<file path="config.mk">
export PLATFORM = ihp-sg13g2
export DESIGN_NAME = demux_1to2
export DESIGN_NICKNAME = d
export VERILOG_FILES = /design/src/rtl/demux_1to2.sv
export SDC_FILE = /design/constraint.sdc
export NUM_CORES = 1
export LEC_CHECK = 0
export BUFFER_PORTS_ARGS = -buffer_cell sg13g2_buf_4
export CORE_MARGIN = 20
export CORE_UTILIZATION = 46
export CTS_CLUSTER_SIZE = 8
export DETAILED_ROUTE_END_ITERATION = 16
export PLACE_DENSITY = 0.77
export SLEW_MARGIN = 20
export SYNTH_ARGS = -nofsm -noshare
export SYNTH_HDL_FRONTEND = slang
export SYNTH_SLANG_ARGS = --single-unit
</file>
<file path="constraint.sdc">
create_clock -name i_clk -period 0.9 [get_ports i_clk]
set_clock_uncertainty 0.05 [all_clocks]
set_input_delay 0.09 -clock i_clk [delete_from_list [all_inputs] [get_ports i_clk]]
set_output_delay 0.09 -clock i_clk [all_outputs]
set_load 0.005 [all_outputs]
</file>
<file path="src/rtl/demux_1to2.sv">
// Registered 1-to-2 demultiplexer with valid/ready flow control.
// Each output channel owns a one-entry holding register, so a stall on one never blocks the other.
module demux_1to2 #(
    parameter int unsigned WIDTH = 32
) (
    input  logic             i_clk,
    input  logic             i_rst_n,
    input  logic [WIDTH-1:0] i_data,
    input  logic             sel,
    input  logic             i_valid,
    output logic             o_ready,
    output logic [WIDTH-1:0] o_data0,
    output logic             o_valid0,
    input  logic             i_ready0,
    output logic [WIDTH-1:0] o_data1,
    output logic             o_valid1,
    input  logic             i_ready1
);

    logic [WIDTH-1:0] data_reg0;
    logic [WIDTH-1:0] data_reg1;
    logic             valid_reg0;
    logic             valid_reg1;
    logic             xfer0;
    logic             xfer1;

    // A channel can take a new word when empty or when its current word drains this cycle.
    always_comb begin
        o_ready = sel ? (!valid_reg1 || i_ready1) : (!valid_reg0 || i_ready0);
        xfer0   = i_valid && o_ready && !sel;
        xfer1   = i_valid && o_ready && sel;
    end

    always_ff @(posedge i_clk or negedge i_rst_n) begin
        if (!i_rst_n) begin
            data_reg0  <= '0;
            valid_reg0 <= 1'b0;
        end else if (xfer0) begin
            data_reg0  <= i_data;
            valid_reg0 <= 1'b1;
        end else if (i_ready0) begin
            valid_reg0 <= 1'b0;
        end
    end

    always_ff @(posedge i_clk or negedge i_rst_n) begin
        if (!i_rst_n) begin
            data_reg1  <= '0;
            valid_reg1 <= 1'b0;
        end else if (xfer1) begin
            data_reg1  <= i_data;
            valid_reg1 <= 1'b1;
        end else if (i_ready1) begin
            valid_reg1 <= 1'b0;
        end
    end

    // Drained data stays in the register but is masked so idle channels read zero.
    always_comb begin
        o_valid0 = valid_reg0;
        o_valid1 = valid_reg1;
        o_data0  = valid_reg0 ? data_reg0 : '0;
        o_data1  = valid_reg1 ? data_reg1 : '0;
    end

endmodule

</file>
; ---- Word-level counts from Yosys, hierarchy flattened
; Cells that the tools add are included.
[totals]
ff_bits = 66
latchBits = 0
ramBits = 0
romBits = 0
in_bits = 38
out_inout_bits = 67
memories = 0
[op_classes]
addsub = 0
n_mul = 0
div = 0
magnitude_cmp = 0
n_eq_ne = 0
shift = 0
mux = 7
bitwise = 0
reduce_logical = 10
[op_table]
columns = cell, count
row1 = two-way mux 32 bit, 2
row2 = two-way mux 1 bit, 5
row3 = nonzero test 2 bit, 2
row4 = logical AND 1 bit, 3
row5 = zero test 1 bit, 3
row6 = logical OR 1 bit, 2

; ---- Longest topological paths before layout
; Gate-level depths: netlist of the first run.
[logic_depth]
word_depth = 6
ltp_mapped = 6
depth_no_buf = 3

; ---- Least setup slack after synthesis of the first run
; OpenSTA, ideal clock, no wires.
[synth_timing]
path_type = register to register
start = reg valid_reg1, in the netlist o_valid1
end = reg data_reg1[30]
setup_ns = 0.122
arrival_ns = 0.769
required_ns = 0.728
path_slack_ns = -0.040
path_stages_with_launch = 6
n_path_buf = 2
path_cell_list = dfrbpq_1 -> buf_4 -> nor2b_2 -> nor2_2 -> buf_8 -> mux2_1
[synth_between]
elab_chain_len = 5
[synth_lines]
columns = element, line
row1 = start: declaration, 23  ; logic valid_reg1;
row2 = start signal: assignment, 49  ; valid_reg1 <= 1'b0;
row3 = start signal: assignment, 52  ; valid_reg1 <= 1'b1;
row4 = start signal: assignment, 54  ; valid_reg1 <= 1'b0;
row5 = zero test 1 bit, 29  ; o_ready = sel ? (!valid_reg1 || i_ready1) : (!valid_reg0 || i_ready0);
row6 = logical OR 1 bit, 29
row7 = two-way mux 1 bit, 29
row8 = logical AND 1 bit (2 in series), 31  ; xfer1 = i_valid && o_ready && sel;
row9 = end signal: assignment, 51  ; data_reg1 <= i_data;
row10 = end: declaration, 21  ; logic [WIDTH-1:0] data_reg1;
; Every way passes these cells.
; A chain may end at the register's enable or synchronous reset.

; ---- Final worst setup path of the first run
[layout_timing]
start = reg valid_reg0, in the netlist o_valid0
end = out o_ready
[layout_between]
elab_chain_len = 3
[layout_lines]
columns = element, line
row1 = start: declaration, 22  ; logic valid_reg0;
row2 = start signal: assignment, 37  ; valid_reg0 <= 1'b0;
row3 = start signal: assignment, 40  ; valid_reg0 <= 1'b1;
row4 = start signal: assignment, 42  ; valid_reg0 <= 1'b0;
row5 = zero test 1 bit, 29
row6 = logical OR 1 bit, 29
row7 = two-way mux 1 bit, 29
row8 = end: declaration, 11  ; output logic o_ready,
; Every way passes these cells.

==> flow_summary.ini, run 1 <==
[outcome]
run_status = finished, violations left
violations_in_the_final_reports = fanout limit, setup timing

[critical_path]
setup.worst_path.class = reg -> out
end_kind = output pin
start_kind = register
critical_path_peak_fanout = 3
critPathRequiredTime_ns = 0.76
cp_data_arrival_time_ns = 0.94

[global_routing]
grt_util_all_layers = 0.0808
maximum_number_of_pins_on_one_net_before_global_route_repair = 17
first_pass_grt_wire_length_um = 18900
vias_in_the_first_global_route = 2505
grt_antenna_before_repair = 0
grt_overflow_total = 0

[sta]
hold_slack_ns = 0.0690
drv_slew = 0
timing.final.ws_setup_ns = -0.179
grt_setup_unrepaired = true
post-route-period-util = 1.20
slew_headroom = 0.901
final-hold-violation-count = 0
worstMarginPinSlew_ns = 0.247
finalSetupViolations = 130
post-route-min-period_ns = 1.08
setup-tns-final_ns = -13.22
clock.fmax_ghz = 0.927
fanout_violations = 1

[die]
tap_cells = 0
coreArea_um2 = 10900
height_of_the_die_um = 147
die_area_um2 = 21700
ioPinCount = 105
die_w_um = 147
start_util = 0.485
floorplan.rows = 27

[detailed_routing]
avg_vias_per_cell = 5.37
final_antenna_net_count = 0
vias = 2359
top_signal_layer_used = Metal4
drt-initial-drc-count = 155
metal2Wirelength_um = 8260
drt_pass1_iterations = 4
detail_route.wl_per_cell_um = 31.4
finalWirelength_um = 13800
metal3_wirelength_um = 5080
dr_wl_metal4_um = 462
drc_errors = 0

[hold_path]
hold_path_class = in -> reg

[cts]
worstSkewPairLatency_ns = 0.33
cts_root_buffer = sg13g2_buf_4
clkTransAtPathRegs_ns = 0.03
clock_tree_from_tritoncts = built
numClockSinks = 66
cts_buffers = 17
htree_levels = 4
ctsLongestPathBuffers = 2

[placement]
place_worst_setup_slack_ns = -0.0266
numPortBuffers = 104
place.gp.congestion = 0.537
post-dp-hpwl_um = 8890

[synthesis]
synthCells = 219
synth.lib_cells_used.distinct = 15
syn-num-nets = 257
synth_area_per_cell_um2 = 24.2
postSynthRegisterBits = 66
yosys_warnings = 1
seq_area_frac_synth = 0.611
syn_std_cell_area_um2 = 5290

[finish]
layout-area-overhead-vs-synth_pct = 73.4
final_cell_mix = sg13g2_buf_4, sg13g2_mux2_1, sg13g2_dfrbpq_1
n_diodes = 0
final_core_utilization = 0.840
mostFrequentLayoutCell = sg13g2_buf_4
drive_above_1_share = 0.419
nFillCells = 319
fin_nets = 465

[pwr]
worst_ir_drop_vdd_v = 0.0130
p_leak_nw = 242
power_density_nw_per_um2 = 953
design_power_total_mw = 8.75

[job]
drv.max_cap_violation_count = 0
-- report_power, final --
part / switching (mW) / internal [mW] / total (mW)
sequential: 0.196 / 4.56 / 4.76
clock: 0.838 / 1.38 / 2.22
combinational: 0.515 / 1.25 / 1.76
total: 1.55 / 7.20 / 8.75
-- synthesized netlist by cell type --
library cell | instances | area share
sg13g2_dfrbpq_1 | 66 | 0.61
sg13g2_and2_1 | 64 | 0.11
sg13g2_mux2_1 | 64 | 0.22
sg13g2_buf_1 | 6 | 0.0082
sg13g2_buf_8 | 6 | 0.027
sg13g2_buf_4 | 2 | 0.0055
sg13g2_nand2_1 | 2 | 0.0027
sg13g2_nand2b_1 | 2 | 0.0034
sg13g2_a21oi_1 | 1 | 0.0017
sg13g2_buf_2 | 1 | 0.0017
sg13g2_nand2b_2 | 1 | 0.0027
sg13g2_nor2_1 | 1 | 0.0014
sg13g2_nor2_2 | 1 | 0.0021
sg13g2_nor2b_1 | 1 | 0.0017
sg13g2_nor2b_2 | 1 | 0.0024
-- stage by stage --
step                cells  instance area [µm²]
floorplan             219                 5370
global placement      347                 7170
detailed placement    347                 7170
CTS                   434                 8810
global route          439                 9180
finish                439                 9180
-- layout make-up --
cell class	instances	area, µm²	share of cell area
clock buffer	17	392	0.0427
clock inverter	14	76.2	0.00830
multi-input combinational	138	1860	0.203
sequential	66	3240	0.353
timing repair buffer	204	3610	0.393
-- critical path, cell delays in order, from the launching register on --
cell,delay [ns]
sg13g2_dfrbpq_2,0.22
sg13g2_nand2b_2,0.07
sg13g2_buf_1,0.09
sg13g2_nor2_1,0.09
sg13g2_a21oi_2,0.05
sg13g2_buf_4,0.08
-- path summary, 6_finish.rpt --
check / start / endpoint / slack [ns] / cells past startpoint
setup / recovery: o_valid0$_DFFE_PN0P_ / o_ready / -0.18 / 5
hold / removal: i_ready0 / o_valid0$_DFFE_PN0P_ / 0.07 / 4
setup reg to reg: o_valid1$_DFFE_PN0P_ / o_valid1$_DFFE_PN0P_ / -0.14 / 8
hold reg to reg: data_reg0[28]$_DFFE_PN0P_ / data_reg0[28]$_DFFE_PN0P_ / 0.27 / 1
max in group asynchronous: i_rst_n / data_reg1[9]$_DFFE_PN0P_ / 0.17 / 4
min in group asynchronous: i_rst_n / data_reg1[18]$_DFFE_PN0P_ / 0.30 / 2
-- sequential cells by signal, summed over array words and instances (netlist names) --
| register | flops |
|---|---|
| data_reg0 | 32 |
| data_reg1 | 32 |
| o_valid0 | 1 |
| o_valid1 | 1 |
-- per-layer routing --
metal,up-vias,GRT usage
Metal4,0,0
Metal3,50,0.110
Metal1,1214,-
Metal2,1095,0.228
Metal5,-,0
-- cell families after synthesis --
logic type      count (synthesis)  synth area share
compound gates                  1           0.00171
mux                            64             0.219
flops                          66             0.611
simple gates                   73             0.126
buf+inv                        15            0.0422
-- what timing repair did --
item	in CTS	in global routing
endpoints found under the setup margin	91	126
resized for setup	51	42
hold buffers	35	0
hold endpoints to repair	69	0
pin swaps	0	1
setup buffers	21	6
Power figures use the tool's default switching activity.
==> run 2: changes to the inputs <==
--- a/config.mk
+++ b/config.mk
@@ -7,10 +7,10 @@
 export LEC_CHECK = 0
 export BUFFER_PORTS_ARGS = -buffer_cell sg13g2_buf_4
 export CORE_MARGIN = 20
-export CORE_UTILIZATION = 46
+export CORE_UTILIZATION = 40
 export CTS_CLUSTER_SIZE = 8
 export DETAILED_ROUTE_END_ITERATION = 16
-export PLACE_DENSITY = 0.77
+export PLACE_DENSITY = 0.69
 export SLEW_MARGIN = 20
 export SYNTH_ARGS = -nofsm -noshare
 export SYNTH_HDL_FRONTEND = slang
==> run 2 against run 1 <==
Compared with the run above:
- the run still ends with fanout limit, setup timing unresolved
- total power down 0.55%
- flip-flop and latch count did not move
- sequential power barely moved
- via count down 4.5%
- maximum frequency up 0.29%
- largest power group unchanged
==> flow_summary.ini, run 2 (synthesized netlist as in run 1, its figures left out) <==
[cts]
clkTransAtPathRegs_ns = 0.03
cts_root_buffer = sg13g2_buf_4
cts_buffers = 17
worstSkewPairLatency_ns = 0.33
numClockSinks = 66
clock_tree_from_tritoncts = built
ctsLongestPathBuffers = 2
htree_levels = 4

[placement]
post-dp-hpwl_um = 8890
place.gp.congestion = 0.545
numPortBuffers = 104

[sta]
grt_setup_unrepaired = true
drv_slew = 0
fanout_violations = 1
worstMarginPinSlew_ns = 0.192
final-hold-violation-count = 0
timing.final.ws_setup_ns = -0.176
slew_headroom = 0.924
setup-tns-final_ns = -16.76
post-route-min-period_ns = 1.08
finalSetupViolations = 131
clock.fmax_ghz = 0.930
post-route-period-util = 1.20
hold_slack_ns = 0.0712

[pwr]
p_leak_nw = 339
power.share.sequential = 0.544
power_switching_mw = 1.51
design_power_total_mw = 8.70
cellInternalPower_mw = 7.19
power.share.clock = 0.257
power_density_nw_per_um2 = 953
p_comb_frac = 0.198
worst_ir_drop_vdd_v = 0.0228
switching_share = 0.173

[finish]
mostFrequentLayoutCell = sg13g2_buf_4
layout-area-overhead-vs-synth_pct = 72.3
fin_nets = 457
largest_registers = data_reg0 (32), data_reg1 (32)
drive_above_1_share = 0.429
nFillCells = 492
final_cell_mix = sg13g2_buf_4, sg13g2_mux2_1, sg13g2_dfrbpq_1
n_diodes = 0

[die]
ioPinCount = 105
floorplan.rows = 29
start_util = 0.421
coreArea_um2 = 12600
die_area_um2 = 24000
tap_cells = 0
height_of_the_die_um = 155
die_w_um = 155

[hold_path]
hold_path_class = in -> reg

[global_routing]
vias_in_the_first_global_route = 2477
maximum_number_of_pins_on_one_net_before_global_route_repair = 17
grt_antenna_before_repair = 0
grt_util_all_layers = 0.0711
grt_overflow_total = 0
first_pass_grt_wire_length_um = 18200

[critical_path]
setup.worst_path.class = reg -> out
start_kind = register
setup.worst_path.start = o_valid1$_DFFE_PN0P_
critical_path_peak_fanout = 2
r2r_end = data_reg1[10]$_DFFE_PN0P_
cp_data_arrival_time_ns = 0.94
worst_setup_path_endpoint = o_ready
r2r.worst_path.cells = 7
end_kind = output pin
origin_of_the_critical_flop_to_flop_path = o_valid1$_DFFE_PN0P_
critPathRequiredTime_ns = 0.76
regToRegSetupSlack_ns = -0.16

[detailed_routing]
avg_vias_per_cell = 5.23
vias = 2252
detail_route.wl_per_cell_um = 28.8
drt-initial-drc-count = 97
drt_pass1_iterations = 4
drc_errors = 0
final_antenna_net_count = 0
finalWirelength_um = 12400

[job]
drv.max_cap_violation_count = 0

[outcome]
run_status = finished, violations left
violations_in_the_final_reports = fanout limit, setup timing
run 2: cell types whose count changed in the layout (fill, tap and decap cells not counted), sizes merged:
cell / delta
buf: -8
run 2: final cells by class:
type | instances | area, µm² | area share
clock inverters | 14 | 76.2 | 0.00835
flip-flops and latches | 66 | 3240 | 0.355
clock buffers | 17 | 392 | 0.0430
multi-input cells | 138 | 1880 | 0.206
repair buffers | 196 | 3540 | 0.388
run 2: what timing repair did:
item                                   CTS  global route
setup endpoints to repair               76           131
resized for setup                       59            36
setup buffers                            5            12
hold buffers                            35             0
pin swaps                                0             1
endpoints found under the hold margin   69             0
run 2: worst min path at each step:
stage               cells past startpoint       start                        end
floorplan                               0     i_rst_n   data_reg0[0]$_DFFE_PN0P_
global route                            5    i_ready1       o_valid1$_DFFE_PN0P_
global placement                        2  i_data[12]  data_reg1[12]$_DFFE_PN0P_
detailed placement                      2  i_data[22]  data_reg1[22]$_DFFE_PN0P_
CTS                                     4    i_ready1       o_valid1$_DFFE_PN0P_
finish                                  5    i_ready1       o_valid1$_DFFE_PN0P_
run 2: metrics by stage:
step / setup WS (ns) / util / instance area [µm²] / cells
final: -0.176 / 0.726 / 9120 / 431
after global routing: -0.241 / 0.726 / 9120 / 431
after CTS: -0.183 / 0.698 / 8780 / 419
after detailed placement: -0.0948 / 0.565 / 7100 / 348
after global placement: -0.0735 / 0.565 / 7100 / 348
after floorplan: -0.0333 / - / 5370 / 219
run 2: power groups by stage:
stage	logic [mW]	clock network (mW)	registers (mW)
3_3_place_gp	1.25	0	4.76
5_1_grt	1.84	2.39	4.78
3_5_place_dp	1.27	0	4.76
6_report	1.73	2.24	4.74
2_1_floorplan	0.598	0	4.70
4_1_cts	1.60	2.27	4.74
run 2: routing by layer:
| layer | wire length, µm | up-vias | track usage |
|---|---|---|---|
| Metal5 | 13 | - | 0 |
| Metal4 | 225 | 2 | 0.00116 |
| Metal3 | 4920 | 36 | 0.101 |
| Metal2 | 7250 | 1021 | 0.193 |
| Metal1 | - | 1193 | - |
run 2: critical path, cell delays in order (launching register included):
cell,delay (ns)
sg13g2_dfrbpq_2,0.19
sg13g2_buf_1,0.07
sg13g2_nor2b_2,0.11
sg13g2_buf_2,0.09
sg13g2_a21oi_2,0.06
sg13g2_buf_4,0.08
==> run 3: changes to the inputs <==
--- a/config.mk
+++ b/config.mk
@@ -5,13 +5,15 @@
 export SDC_FILE = /design/constraint.sdc
 export NUM_CORES = 1
 export LEC_CHECK = 0
+export ABC_AREA = 1
 export BUFFER_PORTS_ARGS = -buffer_cell sg13g2_buf_4
 export CORE_MARGIN = 20
 export CORE_UTILIZATION = 40
 export CTS_CLUSTER_SIZE = 8
 export DETAILED_ROUTE_END_ITERATION = 16
-export PLACE_DENSITY = 0.69
+export PLACE_DENSITY = 0.67
 export SLEW_MARGIN = 20
 export SYNTH_ARGS = -nofsm -noshare
 export SYNTH_HDL_FRONTEND = slang
 export SYNTH_SLANG_ARGS = --single-unit
+export TNS_END_PERCENT = 100
==> run 3 against run 2 <==
Compared with the run above:
- the flow still finishes with violations (fanout limit, setup timing)
- via count grew 59%
- maximum frequency shrank 3.8%
- cell area grew 18%
- critical path depth is the same
- non-clock buffer count grew 29
- clock-buffer cell count is the same
- combinational power grew 14%
- critical path type unchanged
- largest power group unchanged
==> flow_summary.ini, run 3 <==
[outcome]
run_status = finished, violations left
violations_in_the_final_reports = fanout limit, setup timing

[critical_path]
critical_path_peak_fanout = 8
critPathRequiredTime_ns = 0.76
cp_data_arrival_time_ns = 0.98
end_kind = output pin
setup.worst_path.class = reg -> out
r2r.worst_path.cells = 8
start_kind = register

[detailed_routing]
dr_wl_metal4_um = 800
top_signal_layer_used = Metal4
drc_errors = 0
metal2Wirelength_um = 9320
avg_vias_per_cell = 5.48
drt-initial-drc-count = 169
metal3_wirelength_um = 6650
final_antenna_net_count = 0
detail_route.wl_per_cell_um = 25.7
vias = 3572
drt_pass1_iterations = 4
finalWirelength_um = 16800

[finish]
nFillCells = 596
mostFrequentLayoutCell = sg13g2_nand2_1
final_cell_mix = sg13g2_nand2_1, sg13g2_nand2_2, sg13g2_buf_8
drive_above_1_share = 0.508
largest_registers = data_reg0 (32), data_reg1 (32)
n_diodes = 0
final_core_utilization = 0.722
fin_nets = 678
layout-area-overhead-vs-synth_pct = 75.0

[synthesis]
synth.lib_cells_used.distinct = 12
leading_area_contributor_after_synthesis = sg13g2_dfrbpq_1
syn_std_cell_area_um2 = 6180
yosys.cell_count.top_type = sg13g2_nand2_1
synth_flop_cell = sg13g2_dfrbpq_1
synthCells = 432
syn-num-nets = 470
yosys_warnings = 1
ys_top_cells_by_area = sg13g2_dfrbpq_1, sg13g2_nand2_1, sg13g2_nand4_1, sg13g2_inv_1, sg13g2_buf_8
synth_top_area_frac = 0.524
synth_area_per_cell_um2 = 14.3
seq_area_frac_synth = 0.524
synth.top_cells.by_count = sg13g2_nand2_1, sg13g2_dfrbpq_1, sg13g2_inv_1
postSynthRegisterBits = 66

[sta]
post-route-period-util = 1.24
post-route-min-period_ns = 1.12
slew_headroom = 0.919
final-hold-violation-count = 0
clock.fmax_ghz = 0.895
worstMarginPinSlew_ns = 0.203
timing.final.ws_setup_ns = -0.218
finalSetupViolations = 130
drv_slew = 0
grt_setup_unrepaired = true
fanout_violations = 1

[pwr]
power_switching_mw = 1.86
power.share.clock = 0.252
p_comb_frac = 0.220
power.share.sequential = 0.527
cellInternalPower_mw = 7.13
switching_share = 0.207
worst_ir_drop_vdd_v = 0.0107
p_leak_nw = 406
design_power_total_mw = 8.99
power_density_nw_per_um2 = 832

[die]
tap_cells = 0
die_area_um2 = 27000
coreArea_um2 = 15000
ioPinCount = 105
die_w_um = 164
height_of_the_die_um = 164
start_util = 0.412
floorplan.rows = 32

[placement]
numPortBuffers = 104
post-dp-hpwl_um = 11600
place.gp.congestion = 0.519

[cts]
htree_levels = 4
clkTransAtPathRegs_ns = 0.03
cts_buffers = 17
clock_tree_from_tritoncts = built
cts_root_buffer = sg13g2_buf_4
ctsLongestPathBuffers = 2
worstSkewPairLatency_ns = 0.33
numClockSinks = 66

[global_routing]
grt_antenna_before_repair = 0
first_pass_grt_wire_length_um = 25100
grt_overflow_total = 0
grt_util_all_layers = 0.0829
maximum_number_of_pins_on_one_net_before_global_route_repair = 17
vias_in_the_first_global_route = 3616

[hold_path]
number_of_stages_on_the_worst_hold_path = 5
hold_path_class = in -> reg

[job]
drv.max_cap_violation_count = 0
[run 3: cell count changes in the layout (fill, tap and decap cells not counted), sizes merged, moves of 3 or more]
cell / before / now
mux2: 64 / 1
inv: 14 / 81
nand2b: 3 / 0
and2: 64 / 0
buf: 178 / 207
nand2: 2 / 196
nand4: 0 / 64
[run 3: cell families (layout without fill, tap and decap cells)]
kind of cell / count (synthesis) / in the layout / share of synthesized area
simple gates: 262 / 262 / 0.347
buf+inv: 103 / 323 / 0.126
flops: 66 / 66 / 0.524
mux: 1 / 1 / 0.00294
[run 3: what timing repair did]
action                                  in CTS  in global routing
pin swaps                                    3                  3
endpoints found under the setup margin      67                117
hold buffers                                35                  0
endpoints found under the hold margin       65                  0
resized for setup                          219                 57
setup buffers                                8                  9
[run 3: routing by layer]
metal | vias up | track usage
Metal1 | 1830 | -
Metal2 | 1617 | 0.221
Metal3 | 125 | 0.121
Metal4 | 0 | 0.00187
Metal5 | - | 0
[run 3: layout make-up]
class                           count  area (µm²)  area share
Timing Repair Buffer              225        4130       0.382
Sequential cell                    66        3240       0.299
Multi-Input combinational cell    263        2510       0.232
Inverter                           67         468      0.0433
Clock buffer                       17         392      0.0363
Clock inverter                     14        76.2     0.00705
[run 3: worst max-delay path, cell delays in order, from the launching register on]
cell	delay, ns
sg13g2_dfrbpq_2	0.20
sg13g2_nand2_2	0.07
sg13g2_buf_8	0.09
sg13g2_buf_8	0.08
sg13g2_mux2_1	0.12
sg13g2_buf_4	0.08
[run 3: power groups by stage]
stage               combinational [mW]  sequential (mW)  clock (mW)
floorplan                        0.533             4.65           0
global placement                  1.17             4.70           0
detailed placement                1.19             4.70           0
CTS                               1.88             4.72        2.29
global route                      2.14             4.77        2.42
finish                            1.98             4.74        2.27
[run 3: metrics by stage]
step / TNS, ns / area (µm²) / setup WS [ns] / hold slack, ns / cells
floorplan: 0 / 6180 / 0.0660 / 0.137 / 432
global placement: 0 / 8040 / 0.0560 / 0.225 / 572
global route: -20.25 / 10800 / -0.288 / 0.0296 / 652
detailed placement: 0 / 8040 / 0.0353 / 0.225 / 572
finish: -11.95 / 10800 / -0.218 / 0.0434 / 652
CTS: -11.51 / 10500 / -0.211 / 0.0352 / 646
[run 3: final timing paths]
path,end,startpoint,slack [ns]
max,o_ready,o_valid1$_DFFE_PN0P_,-0.22
min,data_reg0[18]$_DFFE_PN0P_,sel,0.04
max reg2reg,data_reg1[23]$_DFFE_PN0P_,o_valid1$_DFFE_PN0P_,-0.14
min reg2reg,data_reg1[1]$_DFFE_PN0P_,data_reg1[1]$_DFFE_PN0P_,0.24
max in group asynchronous,data_reg1[18]$_DFFE_PN0P_,i_rst_n,0.17
min in group asynchronous,data_reg0[27]$_DFFE_PN0P_,i_rst_n,0.30
